`src/rtl/dmem_arbiter.sv`:
```
// dmem_arbiter: two-port (core / external loader) arbiter in front of a single
// synchronous data memory.
//
// The FSM arbitrates whenever a new request can be accepted, registers the
// winner's address, data and write enable toward the memory, and pulses the
// winner's grant for one cycle. A read spends one cycle in StIssue and one in
// StReadWait. At the end of StReadWait the memory output is latched into rdata
// and the owner's rvalid pulses.
//
// Build option: define DMEM_ARB_RR_EN to alternate contested grants between the
// ports using a last-winner register. Without it the core always wins a tie.
//
// Ports:
//   clk_i, rst_i            clock, asynchronous active-high reset
//   core_req_i/we/addr/wdata  core request (held until core_gnt_o)
//   core_gnt_o, core_rvalid_o core grant / read-valid pulses
//   ext_req_i/we/addr/wdata   external loader request
//   ext_gnt_o, ext_rvalid_o   external grant / read-valid pulses
//   rdata_o                 registered read data shared by both ports
//   mem_addr_o/mem_data_o/mem_wren_o  registered memory command
//   mem_q_i                 memory read data (one cycle after address)
//   busy_o                  high in StIssue or StReadWait
module dmem_arbiter #(
  parameter int unsigned ADDR_W = 16,
  parameter int unsigned DATA_W = 32
) (
  input  logic              clk_i,
  input  logic              rst_i,
  input  logic              core_req_i,
  input  logic              core_we_i,
  input  logic [ADDR_W-1:0] core_addr_i,
  input  logic [DATA_W-1:0] core_wdata_i,
  output logic              core_gnt_o,
  output logic              core_rvalid_o,
  input  logic              ext_req_i,
  input  logic              ext_we_i,
  input  logic [ADDR_W-1:0] ext_addr_i,
  input  logic [DATA_W-1:0] ext_wdata_i,
  output logic              ext_gnt_o,
  output logic              ext_rvalid_o,
  output logic [DATA_W-1:0] rdata_o,
  output logic [ADDR_W-1:0] mem_addr_o,
  output logic [DATA_W-1:0] mem_data_o,
  output logic              mem_wren_o,
  input  logic [DATA_W-1:0] mem_q_i,
  output logic              busy_o
);

  typedef enum logic [1:0] {StIdle, StIssue, StReadWait} state_e;

  state_e              state_q;
  logic                core_gnt_q, ext_gnt_q;
  logic                core_rvalid_q, ext_rvalid_q;
  logic [DATA_W-1:0]   rdata_q;
  logic [ADDR_W-1:0]   mem_addr_q;
  logic [DATA_W-1:0]   mem_data_q;
  logic                mem_wren_q;
  logic                rd_owner_ext_q;  // owner of the read currently in flight
`ifdef DMEM_ARB_RR_EN
  logic                last_ext_q;      // 1: ext won the most recent grant
`endif

  logic                arb_edge;
  logic                any_req;
  logic                pick_ext;
  logic                win_we;
  logic [ADDR_W-1:0]   win_addr;
  logic [DATA_W-1:0]   win_wdata;

  always_comb begin
    // Only the edge closing a read's issue cycle is not an arbitration point;
    // mem_wren_q distinguishes a write issue from a read issue.
    arb_edge = (state_q != StIssue) || mem_wren_q;
    any_req  = core_req_i | ext_req_i;
`ifdef DMEM_ARB_RR_EN
    pick_ext = ext_req_i & (~core_req_i | ~last_ext_q);
`else
    pick_ext = ext_req_i & ~core_req_i;
`endif
    win_we    = pick_ext ? ext_we_i    : core_we_i;
    win_addr  = pick_ext ? ext_addr_i  : core_addr_i;
    win_wdata = pick_ext ? ext_wdata_i : core_wdata_i;
  end

  always_ff @(posedge clk_i or posedge rst_i) begin
    if (rst_i) begin
      state_q        <= StIdle;
      core_gnt_q     <= 1'b0;
      ext_gnt_q      <= 1'b0;
      core_rvalid_q  <= 1'b0;
      ext_rvalid_q   <= 1'b0;
      rdata_q        <= '0;
      mem_addr_q     <= '0;
      mem_data_q     <= '0;
      mem_wren_q     <= 1'b0;
      rd_owner_ext_q <= 1'b0;
`ifdef DMEM_ARB_RR_EN
      last_ext_q     <= 1'b1;
`endif
    end else begin
      // Pulses default low; they are set only for the cycle that follows.
      core_gnt_q    <= 1'b0;
      ext_gnt_q     <= 1'b0;
      core_rvalid_q <= 1'b0;
      ext_rvalid_q  <= 1'b0;
      mem_wren_q    <= 1'b0;

      if (state_q == StReadWait) begin
        rdata_q <= mem_q_i;
        if (rd_owner_ext_q) begin
          ext_rvalid_q <= 1'b1;
        end else begin
          core_rvalid_q <= 1'b1;
        end
      end

      if (arb_edge) begin
        if (any_req) begin
          state_q        <= StIssue;
          mem_addr_q     <= win_addr;
          mem_data_q     <= win_wdata;
          mem_wren_q     <= win_we;
          rd_owner_ext_q <= pick_ext;
          core_gnt_q     <= ~pick_ext;
          ext_gnt_q      <= pick_ext;
`ifdef DMEM_ARB_RR_EN
          last_ext_q     <= pick_ext;
`endif
        end else begin
          state_q <= StIdle;
        end
      end else begin
        state_q <= StReadWait;
      end
    end
  end

  assign core_gnt_o    = core_gnt_q;
  assign ext_gnt_o     = ext_gnt_q;
  assign core_rvalid_o = core_rvalid_q;
  assign ext_rvalid_o  = ext_rvalid_q;
  assign rdata_o       = rdata_q;
  assign mem_addr_o    = mem_addr_q;
  assign mem_data_o    = mem_data_q;
  assign mem_wren_o    = mem_wren_q;
  assign busy_o        = (state_q != StIdle);

endmodule

```
`config.mk`:
```
export PLATFORM = asap7
export DESIGN_NAME = dmem_arbiter
export DESIGN_NICKNAME = d
export VERILOG_FILES = /design/src/rtl/dmem_arbiter.sv
export SDC_FILE = /design/constraint.sdc
export NUM_CORES = 1
export LEC_CHECK = 0
export ABC_CLOCK_PERIOD_IN_PS = 395
export BUFFER_PORTS_ARGS = -buffer_cell BUFx2_ASAP7_75t_R
export CAP_MARGIN = 40
export CORE_MARGIN = 1.2
export CORE_UTILIZATION = 50
export CORNER = BC
export DETAILED_ROUTE_END_ITERATION = 6
export PLACE_DENSITY = 0.83
export RECOVER_POWER = 100
export SYNTH_ARGS = -nofsm -noshare
export SYNTH_HDL_FRONTEND = slang
export SYNTH_SLANG_ARGS = --single-unit
```
`constraint.sdc`:
```
# times in ps, capacitances in fF
create_clock -name clk_i -period 395 [get_ports clk_i]
set_input_delay 19.75 -clock clk_i [delete_from_list [all_inputs] [get_ports clk_i]]
set_output_delay 19.75 -clock clk_i [all_outputs]
set_load 0.5 [all_outputs]
```
==> flow_summary.yaml, run 1 <==
run_status:
  run_status: "complete, no violations"
global_route:
  grt_pass1_vias: 5848
  grt_overflow: 0
  grt_max_degree: 76
  grt_usage: 0.112
  grt_pass1_wl_um: 2780
layout:
  drive_gt1_frac: 0.494
  diodes: 0
  nets: 1023
  fill_cells: 637
  finalNonFillerCells: 976
  syn_to_final_growth_pct: 45.6
  fin_area_um2: 95.7
route:
  route.vias.total: 6014
  wl_per_cell_um: 1.85
  drt-initial-drc-count: 163
  ant_nets: 0
  drt-vias-per-instance: 6.16
  routed_wl_um: 1800
  first_pass_iters: 4
  drcViolationCount: 0
timing:
  tightest_slew_ps: 253
  fmax_ghz: 3.04
  slew_headroom: 0.208
  fin_crit_sh: 0.832
  layout_min_cycle_time_ps: 328
  maxSlewViolCount: 0
  timing.final.hold_violations: 0
  setup_violations: 0
  finalSetupTns_ps: 0
  worst_clock_skew_ps: 2.83
  grt_setup_unrepaired: "false"
clock_tree:
  cts_root_buffer: "BUFx4"
  cts_num_sinks: 88
  cts_buffer_depth: 2
  post_cts.repair.setup_buffers: 0
  cts_tree: "done"
  post_cts_resized: 0
  htreeDepth: 3
  clk_latency_ps: 47
  cts_buffers: 9
  path_clk_slew_ps: 18
floorplanning:
  die_w_um: 13.9
  fp-row-count: 41
  die-area_um2: 192
  die_y_um: 13.9
  initial_core_util: 0.521
  design.core.area_um2: 126
  io_pins: 220
power_and_ir_drop:
  p_leak_nw: 46.1
  p_int_mw: 1.21
  comb_power_share: 0.477
  swShare: 0.326
  seqPwrFrac: 0.384
  p_per_area_mw_per_mm2: 18700
  peakVddDrop_mv: 6.27
  pwr-share-clk: 0.139
  p_sw_uw: 585
placed_design:
  gp_congestion: 0.553
  placedInstanceArea_um2: 85.3
  port_buffers: 219
  dp.cells: 844
  dp_hpwl_um: 1270
worst_setup_path:
  crit_chain: "BUFx2, BUFx2, INVx1, AO32x2, BUFx6f, NAND2x1, OA21x2"
  crit_family: "buffers and inverters"
  crit_buf_inv: 4
  crit_path_max_fanout: 75
  worstSetupPathType: "input port to register"
  arrival_ps: 361
  critPathSlowestCell: "AO32x2"
  cp-end-kind: "register"
  crit_required_ps: 428
  cp-start-kind: "input port"
  path_common_cell: "BUFx2"
  cp_slowest_stage_delay_ps: 93
synth:
  yosysTopAreaCellShare: 0.508
  synth_area_leaders: "DFFASRHQNx1 (51%), OA21x2 (13%), AO21x1 (11%), NAND2x1 (6.8%), AND3x1 (6.7%)"
  ys_warn_count: 1
  netlist_instances: 487
  synth-seq-cells: 88
  synth_area_per_cell_um2: 0.135
  synth_cell_types: 18
  yosysTopAreaCell: "DFFASRHQNx1"
  yosysSeqAreaShare: 0.508
  syn_area_um2: 65.7
worst_hold_path:
  hold_path_class: "input port to register"
run:
  drv_cap: 0
## worst register-to-register path: cells and delay by family (launching register included)
family	cells	stage delay (ps)
AOI/OAI and AO/OA	1	31
and+or+nand+nor	1	80
DFF	1	48
buffers and inverters	2	91
## stage by stage
stage               hold slack, ps  utilization  power (mW)  setup WS, ps
detailed placement            36.2        0.676        1.51           127
global route                -0.929        0.759        1.85          82.4
finish                        1.34        0.759        1.79          66.5
global placement              36.1        0.674        1.50           133
CTS                          0.468        0.760        1.79           158
floorplan                     23.8            -        1.29           215
## registers in the layout, summed over array words and instances (netlist names)
name / flops
ext_rvalid_o: 1
mem_addr_o: 16
mem_wren_o: 1
rd_owner_ext_q: 1
ext_gnt_o: 1
core_gnt_o: 1
mem_data_o: 32
rdata_o: 32
state_q: 2
core_rvalid_o: 1
## per-layer routing
| layer | global-route usage | wire length [µm] | up-vias |
|---|---|---|---|
| M7 | 0 | 0 | - |
| M6 | 0 | 0 | 0 |
| M5 | 0.0557 | 133 | 0 |
| M4 | 0.0504 | 246 | 140 |
| M3 | 0.229 | 886 | 540 |
| M2 | 0.216 | 537 | 3067 |
| M1 | - | - | 2267 |
## cell type report
class | instances | area (µm²) | area share
clock buffer | 16 | 2.22 | 0.0232
timing repair buffer | 341 | 25.0 | 0.261
tap | 82 | 2.39 | 0.0250
inverter | 92 | 4.04 | 0.0422
sequential | 88 | 33.4 | 0.349
multi-input combinational | 269 | 24.8 | 0.259
tie | 88 | 3.85 | 0.0402
## logic make-up (layout without fill, tap and decap cells)
kind of cell / count (synthesis) / after routing / synth area share
compound gates: 163 / 163 / 0.236
buf+inv: 129 / 449 / 0.114
flops: 88 / 88 / 0.508
other cells: 1 / 88 / 0.000665
simple gates: 106 / 106 / 0.141
## Yosys cell counts
library cell  number
INVx1             90
DFFASRHQNx1       88
OA21x2            81
AO21x1            80
NAND2x1           51
AND3x1            50
BUFx2             24
BUFx6f             5
BUFx4f             4
BUFx3              3
AND2x2             2
INVx2              2
NOR2x1             2
AO32x1             1
BUFx12f            1
OAI22x1            1
OR3x1              1
TIEHIx1            1
## timing repair
action	4_1_cts	5_1_grt
hold buffers	114	1
setup endpoints to repair	0	0
endpoints found under the hold margin	111	1
## power groups by stage
stage	Sequential, mW	Combinational (mW)	Clock (mW)
after CTS	0.688	0.847	0.251
final	0.688	0.856	0.249
after global routing	0.698	0.891	0.260
after floorplan	0.685	0.601	0
after detailed placement	0.696	0.819	0
after global placement	0.696	0.805	0
## final timing paths
path	slack (ps)	to	start	depth (start not counted)
setup / recovery	67	mem_data_o[18]	core_req_i	7
hold / removal	1	core_gnt_o	core_req_i	3
setup reg to reg	131	rdata_o[26]	state_q[0]	4
hold reg to reg	45	rd_owner_ext_q	rd_owner_ext_q	1
max in group asynchronous	254	mem_addr_o[5]	rst_i	4
min in group asynchronous	32	rdata_o[26]	rst_i	3
## layout by cell type (no fill, tap or decap), types with 2 or more instances in the layout
cell | netlist | layout
BUFx12 | 0 | 3
AND2x2 | 2 | 2
NOR2x1 | 2 | 2
BUFx8 | 0 | 3
AO21x1 | 80 | 80
BUFx6f | 5 | 2
INVx1 | 90 | 91
BUFx2 | 24 | 340
BUFx4 | 0 | 9
DFFASRHQNx1 | 88 | 88
NAND2x1 | 51 | 51
AND3x1 | 50 | 50
OA21x2 | 81 | 81
TIEHIx1 | 1 | 88
No activity file was read; power rests on OpenSTA's default activity.
==> run 2: changes to the inputs <==
- ABC_CLOCK_PERIOD_IN_PS: 395 -> 332
- clock period: 395 -> 332 ps (I/O delays scaled with it)
==> run 2 against run 1 <==
Count of clock-buffer cells in the layout down 2. Core utilization about the same. First-iteration DRC count down 44%. Non-clock buffer count up 4. Worst hold slack better by 1.8 ps. Critical path depth down 3. Routed wire length down 0.22%. Cell count up 0.31%. Clock skew down 0.35 ps. Sequential power up 19%. Total power up 17%. Critical path type is now register to register. Largest cell class unchanged.
==> flow_summary.yaml, run 2 (synthesis gave the netlist of run 1 again) <==
route:
  first_pass_iters: 4
  route.vias.total: 6017
  drt-vias-per-instance: 6.15
  wl_m4_um: 260
  ant_nets: 0
  routed_wl_um: 1800
  drt-initial-drc-count: 92
  wl_per_cell_um: 1.84
  wl_m2_um: 542
  drcViolationCount: 0
  wl_m3_um: 852
timing:
  setup_ws_ps: 70.5
  setup_violations: 0
  finalSetupTns_ps: 0
  worst_clock_skew_ps: 2.47
  fin_hold_ws_ps: 3.10
  timing.final.hold_violations: 0
  grt_setup_unrepaired: "false"
  maxSlewViolCount: 0
  layout_min_cycle_time_ps: 262
  tightest_slew_ps: 243
  fmax_ghz: 3.82
  slew_headroom: 0.241
  fin_crit_sh: 0.788
worst_setup_path:
  r2r-start: "state_q[0]"
  cp_slowest_stage_delay_ps: 62
  crit_family: "buffers and inverters"
  arrival_ps: 295
  regToRegEndpoint: "rdata_o[12]"
  crit_required_ps: 366
  crit_buf_inv: 2
  rr_worst_depth: 4
  crit_path_max_fanout: 34
  ff2ff_setup_slack_ps: 70
  critPathSlowestCell: "NAND2x1"
  path_common_cell: "BUFx2"
  crit_chain: "BUFx2, NAND2x1, BUFx2, OA21x2"
  cp-end-kind: "register"
  worstSetupPathType: "register to register"
  cp-start-kind: "register"
floorplanning:
  io_pins: 220
  die_y_um: 13.9
  die_w_um: 13.9
  initial_core_util: 0.521
  fp-row-count: 41
  die-area_um2: 192
  design.core.area_um2: 126
layout:
  fin_area_um2: 95.6
  diodes: 0
  syn_to_final_growth_pct: 45.5
  final_common_cell: "BUFx2"
  layout_common_cells: "BUFx2 (341), INVx1 (90), DFFASRHQNx1 (88), TIEHIx1 (88), OA21x2 (81)"
  drive_gt1_frac: 0.497
  final_core_utilization: 0.758
  nets: 1027
  finalNonFillerCells: 979
run_status:
  run_status: "complete, no violations"
placed_design:
  dp.cells: 847
  placedInstanceArea_um2: 85.4
  dp_worst_setup_slack_ps: 115
  dp_hpwl_um: 1230
  port_buffers: 219
  gp_congestion: 0.562
power_and_ir_drop:
  peakVddDrop_mv: 7.62
  p_total_mw: 2.10
  p_per_area_mw_per_mm2: 21900
  p_leak_nw: 46.0
global_route:
  grt_overflow: 0
  grt_pass1_wl_um: 2810
  grt_max_degree: 98
  grt_pass1_vias: 5879
  grtUsagem3: 0.223
  top_usage_layer: "M3"
  gr-usage-m2: 0.218
  use_m4: 0.0541
  grt_usage: 0.112
clock_tree:
  cts_root_buffer: "BUFx4"
  cts_tree: "done"
  cts_buffer_depth: 2
  post_cts_resized: 0
  cts_num_sinks: 88
  cts_buffers: 9
  htreeDepth: 3
  clk_latency_ps: 47
  path_clk_slew_ps: 18
worst_hold_path:
  min_from: "ext_addr_i[12]"
  worstHoldEndpoint: "mem_addr_o[12]"
  hold_path_depth: 4
  hold_path_class: "input port to register"
run:
  drv_cap: 0
==> run 2: changes by cell type in the layout (fill, tap and decap cells not counted) <==
cell / previous run / this run
BUFx2: 340 / 341
BUFx8: 3 / 2
BUFx12: 3 / 2
INVx1: 91 / 90
INVx4: 0 / 1
BUFx3: 0 / 4
BUFx6f: 2 / 1
INVx2: 1 / 2
==> run 2: power breakdown <==
part	internal [mW]	leakage (nW)	total [mW]	switching, mW
combinational	0.568	33.8	1.01	0.446
sequential	0.700	10.6	0.820	0.119
clock	0.138	1.55	0.265	0.127
total	1.41	46.0	2.10	0.692
==> run 2: worst reg2reg max path, stage by stage, from the launching register on <==
cell,delay [ps]
DFFASRHQNx1,52
BUFx2,47
NAND2x1,72
BUFx2,47
OA21x2,31
==> run 2: final cells by class <==
class / count / area [µm²]
flip-flops and latches: 88 / 33.4
clock inverters: 1 / 0.0875
tie cells: 88 / 3.85
well taps: 82 / 2.39
clock buffers: 14 / 1.81
multi-input cells: 269 / 24.8
inverters: 92 / 4.05
fillers: 576 / 30.5
repair buffers: 345 / 25.3
==> run 2: repair_timing <==
| action | in CTS | in global routing |
|---|---|---|
| setup buffers | 0 | 0 |
| hold endpoints to repair | 120 | 0 |
| hold buffers | 117 | 0 |
==> run 2: worst max path at each step <==
stage                from     endpoint  slack, ps  depth (start not counted)
5_1_grt        state_q[0]   rdata_o[0]         71                          4
4_1_cts        state_q[0]  rdata_o[12]        112                          4
3_5_place_dp   state_q[0]   rdata_o[7]        115                          4
2_1_floorplan       rst_i   core_gnt_o        155                          1
6_report       state_q[0]  rdata_o[12]         70                          4
3_3_place_gp   state_q[0]  rdata_o[14]        120                          4
==> run 2: per-layer routing <==
| metal | share of wire | vias to the layer above |
|---|---|---|
| M6 | 0 | 0 |
| M4 | 0.14 | 137 |
| M3 | 0.47 | 553 |
| M5 | 0.079 | 2 |
| M1 | - | 2274 |
| M2 | 0.30 | 3051 |
| M7 | 0 | - |
==> run 3: changes to the inputs <==
- ABC_CLOCK_PERIOD_IN_PS: 332 -> 250
- clock period: 332 -> 250 ps (I/O delays scaled with it)
==> run 3 against run 2 <==
Sequential cell count did not move. Total power rose by 37%. Cell count rose by 8.5%. Clock power rose by 13%. Non-clock buffer count rose by 82. Design area rose by 5.8%. Sequential power rose by 33%. Count of clock-buffer cells in the layout fell by 4. Fmax rose by 22%. Largest cell class unchanged. Largest power group unchanged.
==> flow_summary.yaml, run 3 (synthesis gave the netlist of run 1 again) <==
global_route:
  grt_pass1_wl_um: 3010
  grt_usage: 0.121
  grt_max_degree: 46
  grt_overflow: 0
  grt_pass1_vias: 6336
route:
  drt-vias-per-instance: 6.15
  first_pass_iters: 4
  drt-initial-drc-count: 196
  wl_m3_um: 980
  wl_m4_um: 284
  ant_nets: 0
  drcViolationCount: 0
  wl_m2_um: 570
  route.vias.total: 6529
  wl_per_cell_um: 1.89
  routed_wl_um: 2010
layout:
  syn_to_final_growth_pct: 54.0
  layout_common_cells: "BUFx2 (423), INVx1 (91), DFFASRHQNx1 (88), TIEHIx1 (88), OA21x2 (81)"
  fin_area_um2: 101
  fill_cells: 542
  nets: 1109
  finalNonFillerCells: 1062
  final_common_cell: "BUFx2"
  diodes: 0
  drive_gt1_frac: 0.538
power_and_ir_drop:
  p_leak_nw: 49.2
  p_total_mw: 2.87
  p_per_area_mw_per_mm2: 28400
  peakVddDrop_mv: 10.3
timing:
  maxSlewViolCount: 0
  fin_hold_ws_ps: 1.80
  timing.final.hold_violations: 0
  finalSetupTns_ps: 0
  fin_crit_sh: 0.855
  fmax_ghz: 4.68
  grt_setup_unrepaired: "false"
  layout_min_cycle_time_ps: 214
  tightest_slew_ps: 228
  worst_clock_skew_ps: 3.35
  slew_headroom: 0.287
  setup_violations: 0
placed_design:
  dp.cells: 850
  placedInstanceArea_um2: 85.6
  port_buffers: 219
  dp_hpwl_um: 1290
  gp_congestion: 0.557
worst_setup_path:
  cp-start-kind: "register"
  crit_required_ps: 285
  worstSetupPathType: "register to register"
  crit_path_max_fanout: 36
  arrival_ps: 249
  cp-end-kind: "register"
floorplanning:
  die-area_um2: 192
  die_y_um: 13.9
  design.core.area_um2: 126
  fp-row-count: 41
  die_w_um: 13.9
  initial_core_util: 0.521
  io_pins: 220
clock_tree:
  clk_latency_ps: 48
  path_clk_slew_ps: 20
  cts_num_sinks: 88
  post_cts_resized: 0
  cts_root_buffer: "BUFx4"
  cts_buffer_depth: 2
  cts_buffers: 9
  cts_tree: "done"
  htreeDepth: 3
worst_hold_path:
  hold_path_class: "input port to register"
run:
  drv_cap: 0
run_status:
  run_status: "complete, no violations"
run 3: changes by cell type in the layout (fill, tap and decap cells not counted):
cell / previous run / this run
INVx2: 2 / 1
INVx3: 0 / 2
INVx4: 1 / 2
BUFx12: 2 / 0
INVx1: 90 / 91
AO32x2: 1 / 0
INVx5: 0 / 2
BUFx8: 2 / 0
BUFx2: 341 / 423
AO32x1: 0 / 1
run 3: worst max-delay path, stage by stage, from the launching register on:
cell and delay [ps]:
DFFASRHQNx1 48, BUFx2 47, NAND2x1 19, BUFx3 33, OA21x2 26, BUFx2 13
run 3: cell type report:
type,count,area [µm²],area share
clock inverters,6,0.525,0.00519
flip-flops and latches,88,33.4,0.330
well taps,82,2.39,0.0236
clock buffers,10,0.991,0.00980
tie cells,88,3.85,0.0380
multi-input cells,269,24.8,0.245
inverters,92,4.04,0.0399
repair buffers,427,31.3,0.309
run 3: worst paths after layout:
kind                           startpoint              to  slack (ps)  cells past startpoint
max in group asynchronous           rst_i  mem_data_o[29]         103                      4
hold reg to reg            rd_owner_ext_q  rd_owner_ext_q          43                      1
hold / removal                mem_q_i[18]     rdata_o[18]           2                      4
min in group asynchronous           rst_i     rdata_o[26]          34                      3
setup reg to reg               state_q[0]     rdata_o[22]          36                      5
setup / recovery               state_q[0]     rdata_o[22]          36                      5
run 3: stage by stage:
step,utilization,setup WS [ps]
after floorplan,-,77.3
after global routing,0.802,32.0
after global placement,0.679,63.7
final,0.802,36.2
after detailed placement,0.679,60.9
after CTS,0.792,57.3
run 3: what timing repair did:
item	in CTS	in global routing
hold buffers	175	21
setup buffers	0	0
endpoints found under the hold margin	117	15
run 3: routing by layer:
metal / GRT usage / up-vias / share of wire
M1: - / 2439 / -
M2: 0.226 / 3351 / 0.28
M3: 0.249 / 581 / 0.49
M4: 0.0566 / 154 / 0.14
M5: 0.0685 / 2 / 0.083
M6: 0 / 2 / 0
M7: 0.00177 / - / 0.0015
run 3: report_power, final:
group | switching (mW) | internal [mW] | total, mW
clock | 0.192 | 0.107 | 0.299
combinational | 0.643 | 0.839 | 1.48
sequential | 0.161 | 0.928 | 1.09
total | 0.996 | 1.87 | 2.87
